$ cat config.mk
export PLATFORM = ihp-sg13g2
export DESIGN_NAME = irq_ctrl_flat
export DESIGN_NICKNAME = d
export VERILOG_FILES = /design/src/rtl/irq_ctrl_if.sv /design/src/rtl/irq_ctrl.sv /design/src/flat_wrapper.sv
export SDC_FILE = /design/constraint.sdc
export NUM_CORES = 1
export LEC_CHECK = 0
export BUFFER_PORTS_ARGS = -buffer_cell sg13g2_buf_2
export CAP_MARGIN = 20
export CORE_AREA = 20 20 97 100
export DETAILED_ROUTE_END_ITERATION = 8
export DIE_AREA = 0 0 117 120
export GPL_TIMING_DRIVEN = 0
export PLACE_DENSITY = 0.86
export SYNTH_ARGS = -nofsm -noshare
export SYNTH_HDL_FRONTEND = slang
export SYNTH_SLANG_ARGS = --single-unit
$ cat constraint.sdc
create_clock -name clk -period 3.1 [get_ports clk]
set_input_delay 0.31 -clock clk [delete_from_list [all_inputs] [get_ports clk]]
set_output_delay 0.31 -clock clk [all_outputs]
set_load 0.05 [all_outputs]
$ cat src/rtl/irq_ctrl_if.sv
// Special-register bus between the core's special-register block and irq_ctrl.
// The master drives select/write data; the slave returns combinational read data.
interface irq_ctrl_if;
    logic        sr_ie;
    logic [15:0] sr_sel;
    logic [15:0] sr_in;
    logic [15:0] sr_out;

    modport master (output sr_ie, output sr_sel, output sr_in, input sr_out);
    modport slave  (input sr_ie, input sr_sel, input sr_in, output sr_out);
endinterface

$ cat src/rtl/irq_ctrl.sv
// Multi-source interrupt controller: edge-latched pending bits, mask, fixed priority,
// single registered request to the special registers. Define IRQ_SYNC_EN to add a 2-flop input synchronizer.
//
// state     | meaning
// ----------+-----------------------------------------------------------
// S_IDLE    | no request outstanding; waiting for irq_en and a masked-in pending source
// S_REQ     | irq_out high, cur_src frozen, waiting for irq_ack
// S_SVC     | handler running; waiting for irq_en to be seen low
// S_SVC_LOW | irq_en seen low; waiting for it to return high before arbitrating again
module irq_ctrl #(
    parameter int NSRC    = 8,
    parameter int SR_MASK = 5,
    parameter int SR_PEND = 6,
    parameter int SR_SRC  = 7
) (
    input  logic            clk,
    input  logic            rst_n,
    input  logic [NSRC-1:0] irq_src,
    input  logic            irq_en,
    input  logic            irq_ack,
    output logic            irq_out,
    irq_ctrl_if.slave       sr
);

    typedef enum logic [1:0] {
        S_IDLE    = 2'd0,
        S_REQ     = 2'd1,
        S_SVC     = 2'd2,
        S_SVC_LOW = 2'd3
    } state_t;

    state_t          state;
    state_t          state_n;
    logic [NSRC-1:0] src_s;
    logic [NSRC-1:0] prev_src;
    logic [NSRC-1:0] pending;
    logic [NSRC-1:0] pending_n;
    logic [NSRC-1:0] mask;
    logic [NSRC-1:0] active;
    logic [NSRC-1:0] ack_clr;
    logic [NSRC-1:0] pend_clr;
    logic [3:0]      winner;
    logic [3:0]      cur_src;
    logic [3:0]      cur_src_n;
    logic            irq_out_n;
    logic            ack_take;
    logic            mask_we;
    logic            pend_we;

`ifdef IRQ_SYNC_EN
    logic [NSRC-1:0] sync_1;
    logic [NSRC-1:0] sync_2;

    always_ff @(posedge clk or negedge rst_n) begin
        if (!rst_n) begin
            sync_1 <= '0;
            sync_2 <= '0;
        end else begin
            sync_1 <= irq_src;
            sync_2 <= sync_1;
        end
    end

    assign src_s = sync_2;
`else
    assign src_s = irq_src;
`endif

    assign mask_we = sr.sr_ie && (sr.sr_sel == 16'(SR_MASK));
    assign pend_we = sr.sr_ie && (sr.sr_sel == 16'(SR_PEND));
    assign active  = pending & mask;

    // Scan downwards so the lowest set index is the last one written.
    always_comb begin
        winner = '0;
        for (int i = NSRC - 1; i >= 0; i--) begin
            if (active[i]) begin
                winner = 4'(i);
            end
        end
    end

    always_comb begin
        state_n   = state;
        irq_out_n = irq_out;
        cur_src_n = cur_src;
        ack_take  = 1'b0;
        case (state)
            S_IDLE: begin
                if (irq_en && (active != '0)) begin
                    cur_src_n = winner;
                    irq_out_n = 1'b1;
                    state_n   = S_REQ;
                end
            end
            S_REQ: begin
                irq_out_n = 1'b1;
                if (irq_ack) begin
                    irq_out_n = 1'b0;
                    ack_take  = 1'b1;
                    state_n   = S_SVC;
                end
            end
            S_SVC: begin
                if (!irq_en) begin
                    state_n = S_SVC_LOW;
                end
            end
            S_SVC_LOW: begin
                if (irq_en) begin
                    state_n = S_IDLE;
                end
            end
            default: begin
                state_n   = S_IDLE;
                irq_out_n = 1'b0;
            end
        endcase
    end

    always_comb begin
        ack_clr = '0;
        for (int i = 0; i < NSRC; i++) begin
            ack_clr[i] = ack_take && (4'(i) == cur_src);
        end
    end

    // A fresh edge is OR-ed in after clearing, so it survives both W1C and the ack clear.
    assign pend_clr  = ack_clr | (pend_we ? sr.sr_in[NSRC-1:0] : '0);
    assign pending_n = (pending & ~pend_clr) | (src_s & ~prev_src);

    always_ff @(posedge clk or negedge rst_n) begin
        if (!rst_n) begin
            state <= S_IDLE;
        end else begin
            state <= state_n;
        end
    end

    always_ff @(posedge clk or negedge rst_n) begin
        if (!rst_n) begin
            irq_out  <= 1'b0;
            cur_src  <= '0;
            prev_src <= '0;
            pending  <= '0;
            mask     <= '0;
        end else begin
            irq_out  <= irq_out_n;
            cur_src  <= cur_src_n;
            prev_src <= src_s;
            pending  <= pending_n;
            if (mask_we) begin
                mask <= sr.sr_in[NSRC-1:0];
            end
        end
    end

    always_comb begin
        sr.sr_out = '0;
        if (sr.sr_sel == 16'(SR_MASK)) begin
            sr.sr_out[NSRC-1:0] = mask;
        end else if (sr.sr_sel == 16'(SR_PEND)) begin
            sr.sr_out[NSRC-1:0] = pending;
        end else if (sr.sr_sel == 16'(SR_SRC)) begin
            sr.sr_out[3:0] = cur_src;
        end
    end

endmodule

$ cat src/flat_wrapper.sv
// flat-port wrapper written by rule: the top's interface ports become plain ports
module irq_ctrl_flat 
#(
    parameter int NSRC    = 8,
    parameter int SR_MASK = 5,
    parameter int SR_PEND = 6,
    parameter int SR_SRC  = 7
)
  (clk, rst_n, irq_src, irq_en, irq_ack, irq_out, sr_sr_ie, sr_sr_sel, sr_sr_in, sr_sr_out);
  irq_ctrl_if sr_i ();
  input  logic clk;
  input  logic rst_n;
  input  logic [NSRC-1:0] irq_src;
  input  logic irq_en;
  input  logic irq_ack;
  output logic irq_out;
  input wire logic [$bits(sr_i.sr_ie)-1:0] sr_sr_ie;
  input wire logic [$bits(sr_i.sr_sel)-1:0] sr_sr_sel;
  input wire logic [$bits(sr_i.sr_in)-1:0] sr_sr_in;
  output wire logic [$bits(sr_i.sr_out)-1:0] sr_sr_out;
  assign sr_i.sr_ie = sr_sr_ie;
  assign sr_i.sr_sel = sr_sr_sel;
  assign sr_i.sr_in = sr_sr_in;
  assign sr_sr_out = sr_i.sr_out;
  irq_ctrl #(.NSRC(NSRC), .SR_MASK(SR_MASK), .SR_PEND(SR_PEND), .SR_SRC(SR_SRC)) u_core (.clk(clk), .rst_n(rst_n), .irq_src(irq_src), .irq_en(irq_en), .irq_ack(irq_ack), .irq_out(irq_out), .sr(sr_i));
endmodule
$ cat ihp-sg13g2_excerpts/config.mk
# From ihp-sg13g2/config.mk (excerpt)
# A value set with ?= is a default, which the design's own settings replace.
export DONT_USE_CELLS += \
sg13g2_lgcp_1 \
sg13g2_sighold \
sg13g2_slgcp_1 \
sg13g2_dfrbp_2
export MIN_ROUTING_LAYER    ?= Metal2
export MAX_ROUTING_LAYER    ?= Metal5
$ cat ihp-sg13g2_excerpts/tech.lef
# From ihp-sg13g2/lef/sg13g2_tech.lef (excerpt)
LAYER Metal1
  TYPE ROUTING ;
  DIRECTION HORIZONTAL ;
  PITCH 0.42 ;
  WIDTH 0.16 ;
END Metal1
LAYER Metal2
  TYPE ROUTING ;
  DIRECTION VERTICAL ;
  PITCH 0.48 ;
  WIDTH 0.20 ;
END Metal2
LAYER Metal3
  TYPE ROUTING ;
  DIRECTION HORIZONTAL ;
  PITCH 0.42 ;
  WIDTH 0.20 ;
END Metal3
LAYER Metal4
  TYPE ROUTING ;
  DIRECTION VERTICAL ;
  PITCH 0.48 ;
  WIDTH 0.20 ;
END Metal4
LAYER Metal5
  TYPE ROUTING ;
  DIRECTION HORIZONTAL ;
  PITCH 0.42 ;
  WIDTH 0.20 ;
END Metal5
# From ihp-sg13g2/lef/sg13g2_stdcell.lef (excerpt)
SITE CoreSite
  CLASS CORE ;
  SIZE 0.48 BY 3.78 ;
END CoreSite
$ cat ihp-sg13g2_excerpts/setRC.tcl
# From ihp-sg13g2/setRC.tcl (excerpt)
# kohm/um and pF/um, for estimates until the routed wires are extracted.
set_layer_rc -layer Metal2 -resistance 2.53519E-03 -capacitance 1.69121E-04
set_layer_rc -layer Metal3 -resistance 1.54329E-03 -capacitance 1.82832E-04
set_layer_rc -layer Metal4 -resistance 6.31424E-04 -capacitance 1.66454E-04
set_layer_rc -layer Metal5 -resistance 6.84051E-04 -capacitance 8.57431E-05
set_wire_rc -signal -resistance 2.07259E-03 -capacitance 1.73072E-04
set_wire_rc -clock -resistance 2.48603E-03 -capacitance 1.44812E-04
$ cat ihp-sg13g2_excerpts/cells.lib
/* An excerpt, not the whole library; the values are those that the flow read. Cells: for some kinds
   of gate, the type with the most instances after synthesis of the first run. Some cells of the
   worst setup path after layout of the first run are included. Delay tables are given for some arcs
   of that path. Of an arc's conditions, only those that set its delay on the path are kept. The
   other tables are samples, cut to their first index points. Other cells, attributes and tables are
   omitted. */
/* ihp-sg13g2/lib/sg13g2_stdcell_typ_1p20V_25C.lib */
library (sg13g2_stdcell_typ_1p20V_25C) {
  delay_model : table_lookup;
  capacitive_load_unit (1,pf);
  leakage_power_unit : "1pW";
  time_unit : "1ns";
  voltage_unit : "1V";
  nom_temperature : 25;
  nom_voltage : 1.2;
  operating_conditions (sg13g2_stdcell_typ_1p20V_25C) {
    process : 1;
    temperature : 25;
    voltage : 1.2;
  }
  power_lut_template (POWER_7x7ds1) {
    variable_1 : input_transition_time;
    variable_2 : total_output_net_capacitance;
  }
  lu_table_template (TIMING_DELAY_7x7ds1) {
    variable_1 : input_net_transition;
    variable_2 : total_output_net_capacitance;
  }
  power_lut_template (passive_POWER_7x1ds1) {
    variable_1 : input_transition_time;
  }
  cell (sg13g2_a22oi_1) {
    area : 10.8486;
    cell_leakage_power : 138.865;
    pin (Y) {
      direction : "output";
      function : "!((A1*A2)+(B1*B2))";
      timing () {
        related_pin : "A2";
        timing_sense : negative_unate;
        timing_type : combinational;
        when : "(A1 * B1)";
        cell_fall (TIMING_DELAY_7x7ds1) {
          index_1 ("0.0186, 0.0966, 0.174, 0.3294, 0.6408, 1.263, 2.5074");
          index_2 ("0.001, 0.0234, 0.039, 0.0648, 0.108, 0.18, 0.3");
          values ( \
            "0.0483823, 0.143352, 0.207556, 0.313234, 0.489833, 0.783476, 1.27286", \
            "0.0785711, 0.180684, 0.24529, 0.35105, 0.527692, 0.821877, 1.31111", \
            "0.0991092, 0.213344, 0.280313, 0.387183, 0.563914, 0.857796, 1.34772", \
            "0.128457, 0.267354, 0.341973, 0.455268, 0.635353, 0.929886, 1.41931", \
            "0.169431, 0.35269, 0.443231, 0.572798, 0.768603, 1.07312, 1.56514", \
            "0.22376, 0.479604, 0.596449, 0.759849, 0.99071, 1.33081, 1.84813", \
            "0.296955, 0.653392, 0.818748, 1.03711, 1.3335, 1.7479, 2.33821" \
          );
        }
      }
    }
    pin (A1) {
      direction : "input";
      capacitance : 0.00310361;
    }
    pin (A2) {
      direction : "input";
      capacitance : 0.00309569;
    }
    pin (B1) {
      direction : "input";
      capacitance : 0.00303787;
    }
    pin (B2) {
      direction : "input";
      capacitance : 0.00301539;
    }
  }
  cell (sg13g2_buf_1) {
    area : 7.2576;
    pin (X) {
      direction : "output";
      function : "A";
      timing () {
        related_pin : "A";
        timing_sense : positive_unate;
        timing_type : combinational;
        cell_rise (TIMING_DELAY_7x7ds1) {
          index_1 ("0.0186, 0.0966, 0.174, 0.3294, 0.6408, 1.263, 2.5074");
          index_2 ("0.001, 0.0234, 0.039, 0.0648, 0.108, 0.18, 0.3");
          values ( \
            "0.0497009, 0.115315, 0.158891, 0.230819, 0.350969, 0.551218, 0.884669", \
            "0.0829743, 0.149228, 0.192875, 0.26469, 0.385024, 0.585176, 0.91895", \
            "0.103788, 0.170779, 0.214343, 0.286279, 0.406452, 0.606907, 0.940268", \
            "0.132908, 0.202704, 0.246186, 0.317797, 0.437829, 0.63809, 0.971759", \
            "0.172056, 0.249008, 0.292117, 0.363637, 0.483223, 0.683356, 1.01661", \
            "0.224761, 0.315172, 0.358203, 0.429152, 0.5489, 0.747993, 1.08054", \
            "0.295565, 0.406667, 0.45348, 0.525325, 0.64542, 0.845755, 1.1786" \
          );
        }
      }
    }
    pin (A) {
      direction : "input";
      capacitance : 0.00226339;
    }
  }
  cell (sg13g2_dfrbpq_1) {
    area : 48.9888;
    cell_leakage_power : 510.516;
    pin (Q) {
      direction : "output";
      function : "IQ";
    }
    pin (CLK) {
      direction : "input";
      capacitance : 0.00276968;
      internal_power () {
        rise_power (passive_POWER_7x1ds1) {
          index_1 ("0.0186, 0.0966");
          values ( \
            "0.0110468, 0.0106605" \
          );
        }
      }
    }
    pin (D) {
      direction : "input";
      capacitance : 0.00141962;
    }
    pin (RESET_B) {
      direction : "input";
      capacitance : 0.00508666;
    }
    ff (IQ,IQN) {
      clear : "RESET_B'";
      clocked_on : "CLK";
      next_state : "D";
    }
  }
  cell (sg13g2_mux2_1) {
    area : 18.144;
    cell_leakage_power : 246.339;
    pin (X) {
      direction : "output";
      function : "(!S*A0)+(S*A1)";
      internal_power () {
        related_pin : "S";
        rise_power (POWER_7x7ds1) {
          index_1 ("0.0186, 0.0966, 0.174");
          index_2 ("0.001, 0.0234");
          values ( \
            "0.00907677, 0.00945737", \
            "0.00898543, 0.00934673", \
            "0.00895423, 0.00924473" \
          );
        }
      }
    }
    pin (A0) {
      direction : "input";
      capacitance : 0.00278055;
    }
    pin (A1) {
      direction : "input";
      capacitance : 0.00288461;
    }
    pin (S) {
      direction : "input";
      capacitance : 0.00505031;
    }
  }
  cell (sg13g2_nand2b_1) {
    area : 9.072;
    cell_leakage_power : 128.618;
    pin (Y) {
      direction : "output";
      function : "!(!A_N*B)";
    }
    pin (A_N) {
      direction : "input";
      capacitance : 0.00224218;
    }
    pin (B) {
      direction : "input";
      capacitance : 0.00302537;
    }
  }
  cell (sg13g2_nor2_1) {
    area : 7.2576;
    pin (Y) {
      direction : "output";
      function : "!(A+B)";
      timing () {
        related_pin : "B";
        timing_sense : negative_unate;
        timing_type : combinational;
        cell_rise (TIMING_DELAY_7x7ds1) {
          index_1 ("0.0186, 0.0966, 0.174, 0.3294, 0.6408, 1.263, 2.5074");
          index_2 ("0.001, 0.0234, 0.039, 0.0648, 0.108, 0.18, 0.3");
          values ( \
            "0.0354437, 0.167884, 0.257977, 0.406183, 0.654438, 1.06774, 1.75696", \
            "0.0583183, 0.203188, 0.293381, 0.442158, 0.690831, 1.10461, 1.79402", \
            "0.0706742, 0.236449, 0.327929, 0.476635, 0.725244, 1.14, 1.82824", \
            "0.0875366, 0.294866, 0.395804, 0.54924, 0.798443, 1.21217, 1.90141", \
            "0.110238, 0.382659, 0.507416, 0.682432, 0.944948, 1.36212, 2.05097", \
            "0.139966, 0.503209, 0.664244, 0.885028, 1.19355, 1.64636, 2.34522", \
            "0.178398, 0.659607, 0.878351, 1.16965, 1.5666, 2.11326, 2.89652" \
          );
        }
      }
    }
    pin (A) {
      direction : "input";
      capacitance : 0.00304068;
    }
    pin (B) {
      direction : "input";
      capacitance : 0.00291906;
    }
  }
  cell (sg13g2_o21ai_1) {
    area : 9.072;
    cell_leakage_power : 126.64;
    pin (Y) {
      direction : "output";
      function : "!((A1+A2)*B1)";
    }
    pin (A1) {
      direction : "input";
      capacitance : 0.00337155;
    }
    pin (A2) {
      direction : "input";
      capacitance : 0.0033406;
    }
    pin (B1) {
      direction : "input";
      capacitance : 0.00320963;
    }
  }
}
== Use of the excerpt's cells after synthesis of the first run ==
{| class="wikitable"
|+ Cells by type
! library cell !! count !! area (sq um)
|-
| dfrbpq_1 || 30 || 1469.7
|-
| o21ai_1 || 19 || 172.4
|-
| a22oi_1 || 14 || 151.9
|-
| mux2_1 || 11 || 199.6
|-
| nand2b_1 || 11 || 99.8
|-
| buf_1 || 11 || 79.8
|-
| nor2_1 || 11 || 79.8
|-
| types not in the excerpt (16) || 66 || 611.5
|-
| all cells || 173 || 2864.4
|}

== Worst setup path after layout of the first run, arc by arc ==
Extracted parasitics: loads include the wires, and delays are computed at the effective capacitance, not at the whole load.

* Kind: input-to-output
* Arrival at the input port: 0.3100 ns

{| class="wikitable"
|+ Arcs
! library cell !! timing arc !! edges !! wire delay to the input (ns) !! input slew (ns) !! load (pF) !! arc delay (ns) !! output arrival (ns)
|-
| buf_2 || A -> X || rise -> rise || 0.0000 || 0.0001 || 0.0199 || 0.0758 || 0.3859
|-
| nor2b_1 || B_N -> Y || rise -> rise || 0.0002 || 0.0497 || 0.0235 || 0.2168 || 0.6030
|-
| buf_1 || A -> X || rise -> rise || 0.0003 || 0.2056 || 0.0108 || 0.1393 || 0.7426
|-
| buf_1 || A -> X || rise -> rise || 0.0001 || 0.0570 || 0.0396 || 0.1771 || 0.9198
|-
| a22oi_1 || A2 -> Y || rise -> fall || 0.0005 || 0.1666 || 0.0043 || 0.1139 || 1.0342
|-
| nor2_1 || B -> Y || fall -> rise || 0.0000 || 0.0700 || 0.0064 || 0.0844 || 1.1186
|-
| buf_2 || A -> X || rise -> rise || 0.0001 || 0.0774 || 0.0532 || 0.1638 || 1.2825
|}

* Arrival time: 1.2832 ns
* Required time: 2.7900 ns
* Setup slack: 1.5068 ns

==> out/metrics.cfg, run 1 <==
[clocking]
cts_setup_buffers = 0
cts_buffers = 9
cts.htree.levels = 3
post_cts_resized = 0
ctsRootBufferMaster = buf_4
cts_hold_buf = 0
clk_latency_ns = 0.22
cts.sinks = 30
clockBufferDepth = 2
tritoncts = done
path_clk_slew_ns = 0.04

[flow_run]
maxCapViolCount = 0

[floorplanning]
start_util = 0.493
fp.dieH_um = 120
num_tap_cells = 0
coreArea_um2 = 5810
dieArea_um2 = 14000
die_w_um = 117
io-pin-count = 62
num_rows = 20

[setup_path]
critPathCaptureType = output pin
worstPathArrival_ns = 1.28
cp_num_buf_inv = 4
cp.required_ns = 2.79
slowest_stage = nor2b_1
crit_chain = buf_2, nor2b_1, buf_1, buf_1, a22oi_1, nor2_1, buf_2
cp_top_family = buffers and inverters
cp_max_fo = 8
critical_path.startpoint_type = primary input
cp_slowest_stage_delay_ns = 0.22
crit_type = primary input to output pin

[final_layout]
ff_latch_area_um2 = 1470
design_area_um2 = 3530
stdcell_count = 245
antennaDiodeCount = 0
drive_above_1_share = 0.237
syn_to_final_growth_pct = 23.2
finalNetCount = 290
fill_cells = 305
multi_input_comb_area_um2 = 1240

[yosys]
syn_avg_cell_area_um2 = 16.6
ys_types = 23
syn_inst = 173
synth_flop_cell = dfrbpq_1
ys_seq_area_frac = 0.513
ys_ff_latch = 30
ys_warn_count = 1
syn_area_um2 = 2860

[hold_path]
hold_class = primary input to register

[timing]
tightest_slew_ns = 0.474
fin_crit_sh = 0.514
fin_skew_ns = 0.00353
setup_violations = 0
drv_slew = 0
rsz0062_at_grt = false
finalWorstSetupSlack_ns = 1.51
finalCriticalPeriod_ns = 1.59
finalHoldViolations = 0
holdWs_ns = 0.187
finalSetupTns_ns = 0
maxClockFrequency_mhz = 628
max_slew_margin = 0.811
drv_fanout = 0

[power]
powerDensity_nw_per_um2 = 246
leakagePower_nw = 162
peakVddDrop_mv = 3.33

[routing]
dr_total_vias = 1444
final_antenna_net_count = 0
drt_first_pass_iters = 4
routed_wl_mm = 6.21
remaining_drc_errors = 0
avgViaCountPerCell = 5.89
wl_metal2_mm = 3.48
wl_metal4_um = 149
top_layer_used = Metal4
dr.first_iter.drc_count = 58
wl_metal3_mm = 2.58
wl_per_cell_um = 25.3

[global_routing]
grt-ovfl-total = 0
grt_util_all_layers = 0.0636
grt_pass1_wl_mm = 9.44
grt_pass1_vias = 1486
grt_antenna_before_repair = 0
grt_max_degree = 9

[placement]
dpl_worst_slack_ns = 1.54
finalWeightedCongestion = 0.500
io_buffers = 44
hpwl_mm = 5.00
post_dp_cell_area_um2 = 3390
place_inst = 234

[outcome]
status = completed

-- stage by stage --
step | power, mW | utilization
detailed placement | 0.677 | 0.583
global route | 0.901 | 0.608
floorplan | 0.634 | -
global placement | 0.671 | 0.571
finish | 0.869 | 0.608
CTS | 0.873 | 0.608
-- state kept, by name (all words and copies together) (netlist names) --
| name | flops |
|---|---|
| u_core.state | 2 |
| u_core.mask | 8 |
| u_core.pending | 8 |
| u_core.irq_out | 1 |
| u_core.prev_src | 8 |
| u_core.cur_src | 3 |
-- cell type report --
class                           count  area share
Buffer                             12      0.0267
Clock inverter                      2     0.00308
Timing Repair Buffer               54       0.134
Clock buffer                        9      0.0370
Multi-Input combinational cell    121       0.353
Inverter                            9      0.0139
Tie cell                            8      0.0165
Sequential cell                    30       0.416
-- path summary, 6_finish.rpt --
check | slack [ns] | cells after the start | start | end
setup / recovery | 1.51 | 7 | sr_sr_sel[1] | sr_sr_out[6]
hold / removal | 0.19 | 1 | irq_src[6] | u_core.prev_src[6]$_DFF_PN0_
setup reg to reg | 2.13 | 4 | u_core.pending[5]$_DFF_PN0_ | u_core.cur_src[0]$_DFFE_PN0P_
hold reg to reg | 0.30 | 2 | u_core.prev_src[4]$_DFF_PN0_ | u_core.pending[4]$_DFF_PN0_
max in group asynchronous | 2.41 | 3 | rst_n | u_core.cur_src[0]$_DFFE_PN0P_
min in group asynchronous | 0.62 | 3 | rst_n | u_core.pending[2]$_DFF_PN0_
-- where the power goes --
part | total, mW | internal [mW] | switching [mW]
sequential | 0.568 | 0.547 | 0.0209
combinational | 0.105 | 0.0437 | 0.0611
clock | 0.196 | 0.108 | 0.0877
total | 0.869 | 0.699 | 0.170
-- metal layers --
| layer | vias up | GRT usage |
|---|---|---|
| Metal2 | 634 | 0.172 |
| Metal3 | 44 | 0.0938 |
| Metal4 | 0 | 0 |
| Metal1 | 766 | - |
| Metal5 | - | 0 |
-- cell usage in the layout, fill, tap and decap left out, drive strengths merged --
cell type,n
inv,11
nor2,11
nand2b,11
or2,3
mux2,11
tielo,8
buf,75
nor3,10
nand2,12
and2,3
a21o,1
nor2b,2
o21ai,19
nand4,2
a21oi,7
a22oi,14
nand3,9
a221oi,2
dfrbpq,30
nand3b,1
nor4,3
-- cell families (layout without fill, tap and decap cells) --
group	count (synthesis)	after routing	share of synthesized area
and+or+nand+nor	67	67	0.215
AOI/OAI and AO/OA	43	43	0.150
DFF	30	30	0.513
buffers and inverters	21	86	0.0500
muxes	11	11	0.0697
other	1	8	0.00253
-- Yosys cell counts, types with 7 or more instances --
library cell,number,share of area
a21oi_1,7,0.022
a22oi_1,14,0.053
buf_1,11,0.028
dfrbpq_1,30,0.51
inv_1,9,0.017
mux2_1,11,0.070
nand2_1,11,0.028
nand2b_1,11,0.035
nand3_1,9,0.029
nor2_1,11,0.028
nor3_1,10,0.032
o21ai_1,19,0.060
Power figures use the tool's default switching activity.
==> inputs of run 2 (changes only) <==
Settings changed: CORE_AREA 20 20 97 100 to 20 20 100 103, DIE_AREA 0 0 117 120 to 0 0 120 123, PLACE_DENSITY 0.86 to 0.84.
Clock period 3.1 ns to 1.35 ns, I/O delays scaled along.
==> run 2 against run 1 <==
Effect of this change:
- first-iteration DRC count grew 8.6%
- global-route usage shrank 0.46 points
- via count grew 1.0%
- clock power grew 130%
- wire length shrank 1.2%
- sequential power grew 130%
- final cell count grew 3.3%
- final area grew 3.7%
- clock-buffer cell count is the same
- register-to-register slack lost 1.7 ns
- sequential share of layout area shrank 1.5 points
- largest cell class unchanged
- largest power group unchanged
==> out/metrics.cfg, run 2 (synthesis results as in run 1) <==
[clocking]
cts_setup_buffers = 0  ; unchanged
clk_latency_ns = 0.22  ; about the same
path_clk_slew_ns = 0.04  ; about the same
cts_buffers = 9  ; unchanged
cts.htree.levels = 3  ; unchanged
cts.sinks = 30  ; unchanged
tritoncts = done
clockBufferDepth = 2  ; unchanged
ctsRootBufferMaster = buf_4

[routing]
wl_metal2_mm = 3.37  ; -3.0%
routed_wl_mm = 6.14  ; -1.2%
wl_metal3_mm = 2.50  ; -2.9%
drt_first_pass_iters = 4  ; unchanged
dr_total_vias = 1459  ; +1.0%
wl_metal4_um = 256  ; +72%
dr.first_iter.drc_count = 63  ; +8.6%
final_antenna_net_count = 0  ; unchanged
avgViaCountPerCell = 5.77  ; -2.2%
wl_per_cell_um = 24.2  ; -4.3%
remaining_drc_errors = 0  ; unchanged

[timing]
finalCriticalPeriod_ns = 1.22
fin_crit_sh = 0.907
holdWs_ns = 0.0985  ; -0.0887 ns
maxClockFrequency_mhz = 817
max_slew_margin = 0.795  ; -0.0153
finalWorstSetupSlack_ns = 0.126  ; -1.38 ns
finalHoldViolations = 0  ; unchanged
fin_skew_ns = 0.00389  ; +0.000369 ns
drv_fanout = 0  ; unchanged
rsz0062_at_grt = false
setup_violations = 0  ; unchanged
tightest_slew_ns = 0.513  ; +0.0383 ns
drv_slew = 0  ; unchanged

[final_layout]
design_area_um2 = 3660  ; +3.7%
antennaDiodeCount = 0  ; unchanged
finalNetCount = 298  ; +2.8%
drive_above_1_share = 0.229  ; -0.00749
final_common_cell = buf_2
mostFrequentLayoutCells = 44 x buf_2, 30 x dfrbpq_1, 21 x buf_1
stdcell_count = 253  ; +3.3%
syn_to_final_growth_pct = 27.7
fill_cells = 325  ; +6.6%
largestRegisters = u_core.mask (8), u_core.pending (8), u_core.prev_src (8)

[global_routing]
grt_util_all_layers = 0.0590  ; -0.00461
grt_max_degree = 9  ; unchanged
grt-ovfl-total = 0  ; unchanged
grt_antenna_before_repair = 0  ; unchanged
grt_pass1_wl_mm = 9.27  ; -1.8%
grt_pass1_vias = 1454  ; -2.2%

[placement]
hpwl_mm = 4.89  ; -2.2%
io_buffers = 44  ; unchanged
post_dp_cell_area_um2 = 3390  ; unchanged
finalWeightedCongestion = 0.490  ; -1.9%
place_inst = 234  ; unchanged
dpl_worst_slack_ns = -0.0592  ; -1.60 ns

[floorplanning]
start_util = 0.453  ; -0.0405
num_tap_cells = 0  ; unchanged
coreArea_um2 = 6330  ; +8.9%
die_w_um = 120  ; +2.6%
io-pin-count = 62  ; unchanged
dieArea_um2 = 14800  ; +5.1%
num_rows = 21  ; +5.0%
fp.dieH_um = 123  ; +2.5%

[setup_path]
cp.required_ns = 1.22  ; -1.57 ns
worstPathArrival_ns = 1.09  ; -0.19 ns
critPathCaptureType = output pin
critical_path.startpoint_type = primary input
cp_max_fo = 8  ; unchanged
crit_type = primary input to output pin

[flow_run]
maxCapViolCount = 0  ; unchanged

[power]
powerDensity_nw_per_um2 = 549  ; +120%
leakagePower_nw = 191  ; +18%
peakVddDrop_mv = 13.1  ; +290%

[hold_path]
hold_class = primary input to register

[outcome]
status = completed

==> run 2: worst max-delay path, stage by stage <==
cell and delay [ns]:
buf_2 0.08, nor2b_1 0.21, buf_1 0.14, buf_1 0.17, a22oi_1 0.11, nor2_1 0.09
buf_2 0.17
==> run 2: final cells by class <==
| class | count | area [um2] | area share |
|---|---|---|---|
| plain buffers | 12 | 94.3 | 0.0258 |
| clock buffers | 9 | 131 | 0.0357 |
| clock inverters | 2 | 10.9 | 0.00297 |
| inverters | 9 | 49.0 | 0.0134 |
| multi-input cells | 121 | 1240 | 0.340 |
| flip-flops and latches | 30 | 1470 | 0.402 |
| tie cells | 8 | 58.1 | 0.0159 |
| repair buffers | 62 | 602 | 0.165 |
==> run 2: per-layer routing <==
layer,GRT usage,share of wire
Metal2,0.154,0.55
Metal3,0.0892,0.41
Metal4,0,0.042
Metal5,0,0
==> run 2: worst paths after layout <==
path / startpoint / to / slack, ns / cells past startpoint
worst max-delay path: sr_sr_sel[1] / sr_sr_out[3] / 0.13 / 7
worst min-delay path: irq_en / u_core.state[0]$_DFFE_PN0P_ / 0.1 / 2
worst max register to register: u_core.pending[7]$_DFF_PN0_ / u_core.cur_src[0]$_DFFE_PN0P_ / 0.42 / 4
worst min register to register: u_core.prev_src[2]$_DFF_PN0_ / u_core.pending[2]$_DFF_PN0_ / 0.30 / 2
max in group asynchronous: rst_n / u_core.mask[7]$_DFFE_PN0P_ / 0.56 / 4
min in group asynchronous: rst_n / u_core.mask[3]$_DFFE_PN0P_ / 0.24 / 2
==> run 2: per-stage QoR <==
stage	setup TNS, ns	power, mW	utilization
after floorplan	0	1.46	-
after global placement	-0.384	1.54	0.524
after detailed placement	-0.413	1.55	0.536
after CTS	0	2.00	0.558
after global routing	0	2.09	0.579
final	0	2.01	0.579
==> run 2: power by group <==
group          internal [mW]  switching, mW
Sequential              1.26         0.0468
Combinational          0.113          0.140
Clock                  0.247          0.204
==> run 2: repair_timing <==
item,CTS,global route
gates resized for setup,0,0
hold buffers,0,8
hold endpoints to repair,0,8
==> inputs of run 3 (changes only) <==
Settings changed: CORE_AREA 20 20 100 103 to 17 17 97 100, DIE_AREA 0 0 120 123 to 0 0 114 117.
==> run 3 against run 2 <==
Effect of this change:
- hold slack worse by 0.0043 ns
- combinational power hardly changed
- sequential power barely moved
- sequential cell count did not move
==> out/metrics.cfg, run 3 (synthesis results as in run 1) <==
[outcome]
status = completed

[setup_path]
worstPathArrival_ns = 1.14  ; +0.05 ns
critPathCaptureType = output pin
critical_path.startpoint_type = primary input
cp_slowest_stage_delay_ns = 0.21  ; about the same
cp_max_fo = 8  ; unchanged
reg2reg_depth = 4  ; unchanged
slowest_stage = nor2b_1
cp_num_buf_inv = 4  ; unchanged
cp.required_ns = 1.22  ; about the same
path_depth = 7  ; unchanged
crit_type = primary input to output pin
cp_top_family = buffers and inverters
crit_chain = buf_2, nor2b_1, buf_1, buf_1, a22oi_1, nor2_1, buf_2

[global_routing]
grt_pass1_wl_mm = 9.58  ; +3.3%
grt_util_all_layers = 0.0658  ; +0.00679
grt_antenna_before_repair = 0  ; unchanged
grt-ovfl-total = 0  ; unchanged
grt_pass1_vias = 1488  ; +2.3%
grt_max_degree = 9  ; unchanged

[timing]
drv_slew = 0  ; unchanged
tightest_slew_ns = 0.490  ; -0.0226 ns
max_slew_margin = 0.805  ; +0.00901
fin_crit_sh = 0.943  ; +0.0363
maxClockFrequency_mhz = 785  ; -3.9%
fin_skew_ns = 0.00234  ; -0.00156 ns
finalHoldViolations = 0  ; unchanged
rsz0062_at_grt = false
setup_violations = 0  ; unchanged
finalCriticalPeriod_ns = 1.27  ; +0.0490 ns
drv_fanout = 0  ; unchanged

[floorplanning]
start_util = 0.453  ; unchanged
dieArea_um2 = 13300  ; -9.6%
io-pin-count = 62  ; unchanged
num_tap_cells = 0  ; unchanged
fp.dieH_um = 117  ; -4.9%
die_w_um = 114  ; -5.0%
coreArea_um2 = 6330  ; unchanged
num_rows = 21  ; unchanged

[clocking]
ctsRootBufferMaster = buf_4
clockBufferDepth = 2  ; unchanged
tritoncts = done
cts.sinks = 30  ; unchanged
clk_latency_ns = 0.22  ; about the same
cts.htree.levels = 3  ; unchanged
cts_buffers = 9  ; unchanged
path_clk_slew_ns = 0.04  ; about the same

[power]
peakVddDrop_mv = 6.52  ; -50%
powerDensity_nw_per_um2 = 550  ; +0.17%
power_mw = 2.01  ; +0.17%
leakagePower_nw = 185  ; -2.9%

[final_layout]
syn_to_final_growth_pct = 27.7  ; unchanged
antennaDiodeCount = 0  ; unchanged
drive_above_1_share = 0.229  ; unchanged
finalNetCount = 298  ; unchanged
fill_cells = 354  ; +8.9%
stdcell_count = 253  ; unchanged
final_common_cell = buf_2
largestRegisters = u_core.mask (8), u_core.pending (8), u_core.prev_src (8)
multi_input_comb_area_um2 = 1240  ; unchanged
ff_latch_area_um2 = 1470  ; unchanged
mostFrequentLayoutCells = 44 x buf_2, 30 x dfrbpq_1, 21 x buf_1
design_area_um2 = 3660  ; unchanged

[placement]
io_buffers = 44  ; unchanged
place_inst = 234  ; unchanged
hpwl_mm = 4.93  ; +0.75%
post_dp_cell_area_um2 = 3390  ; unchanged
finalWeightedCongestion = 0.485  ; -0.98%

[routing]
final_antenna_net_count = 0  ; unchanged
remaining_drc_errors = 0  ; unchanged
dr.first_iter.drc_count = 113  ; +79%
drt_first_pass_iters = 4  ; unchanged
wl_per_cell_um = 24.6  ; +1.4%
dr_total_vias = 1476  ; +1.2%
avgViaCountPerCell = 5.83  ; +1.2%
routed_wl_mm = 6.22  ; +1.4%

[hold_path]
hold_class = primary input to register
min_path_cells = 2  ; unchanged

[flow_run]
maxCapViolCount = 0  ; unchanged

[run 3: cell counts in the layout (fill, tap and decap cells not counted)]
No cell type changed its count.
[run 3: timing repair]
action | 4_1_cts | 5_1_grt
setup buffers | 0 | 0
hold buffers | 0 | 8
setup endpoints to repair | 0 | 0
hold endpoints to repair | 0 | 8
resized for setup | 0 | 0
[run 3: report_power, final]
group / switching [mW] / internal, mW
Clock: 0.205 / 0.247
Combinational: 0.142 / 0.113
Sequential: 0.0475 / 1.26
[run 3: metal layers]
layer / wire (um) / up-vias / GRT usage
Metal4: 114 / 0 / 0
Metal5: 0 / - / 0
Metal3: 2500 / 28 / 0.0981
Metal1: - / 787 / -
Metal2: 3600 / 661 / 0.172
[run 3: path summary, 6_finish.rpt]
kind / start / end / slack (ns)
setup / recovery: sr_sr_sel[1] / sr_sr_out[3] / 0.08
hold / removal: irq_en / u_core.state[0]$_DFFE_PN0P_ / 0.09
setup reg to reg: u_core.pending[7]$_DFF_PN0_ / u_core.cur_src[0]$_DFFE_PN0P_ / 0.40
hold reg to reg: u_core.prev_src[7]$_DFF_PN0_ / u_core.pending[7]$_DFF_PN0_ / 0.30
max in group asynchronous: rst_n / u_core.prev_src[6]$_DFF_PN0_ / 0.81
min in group asynchronous: rst_n / u_core.mask[3]$_DFFE_PN0P_ / 0.24
[run 3: through the flow]
step                       util  hold WS [ns]  worst slack, ns  setup TNS, ns
after CTS                 0.558       0.00523            0.107              0
after floorplan               -         0.167            0.160              0
final                     0.579        0.0942           0.0766              0
after global placement    0.524         0.235          -0.0469         -0.367
after global routing      0.579        0.0809           0.0399              0
after detailed placement  0.536         0.235          -0.0512         -0.354
[run 3: final cells by class]
class                   count  area share
multi-input cells         121       0.340
tie cells                   8      0.0159
clock inverters             2     0.00297
repair buffers             62       0.165
clock buffers               9      0.0357
flip-flops and latches     30       0.402
plain buffers              12      0.0258
inverters                   9      0.0134
[run 3: worst register-to-register path, delay by kind of cell, from the launching register on]
kind,cells,stage delay [ns]
AND/OR/NAND/NOR,2,0.39
flip-flops,1,0.21
AO/OA/AOI/OAI,2,0.23
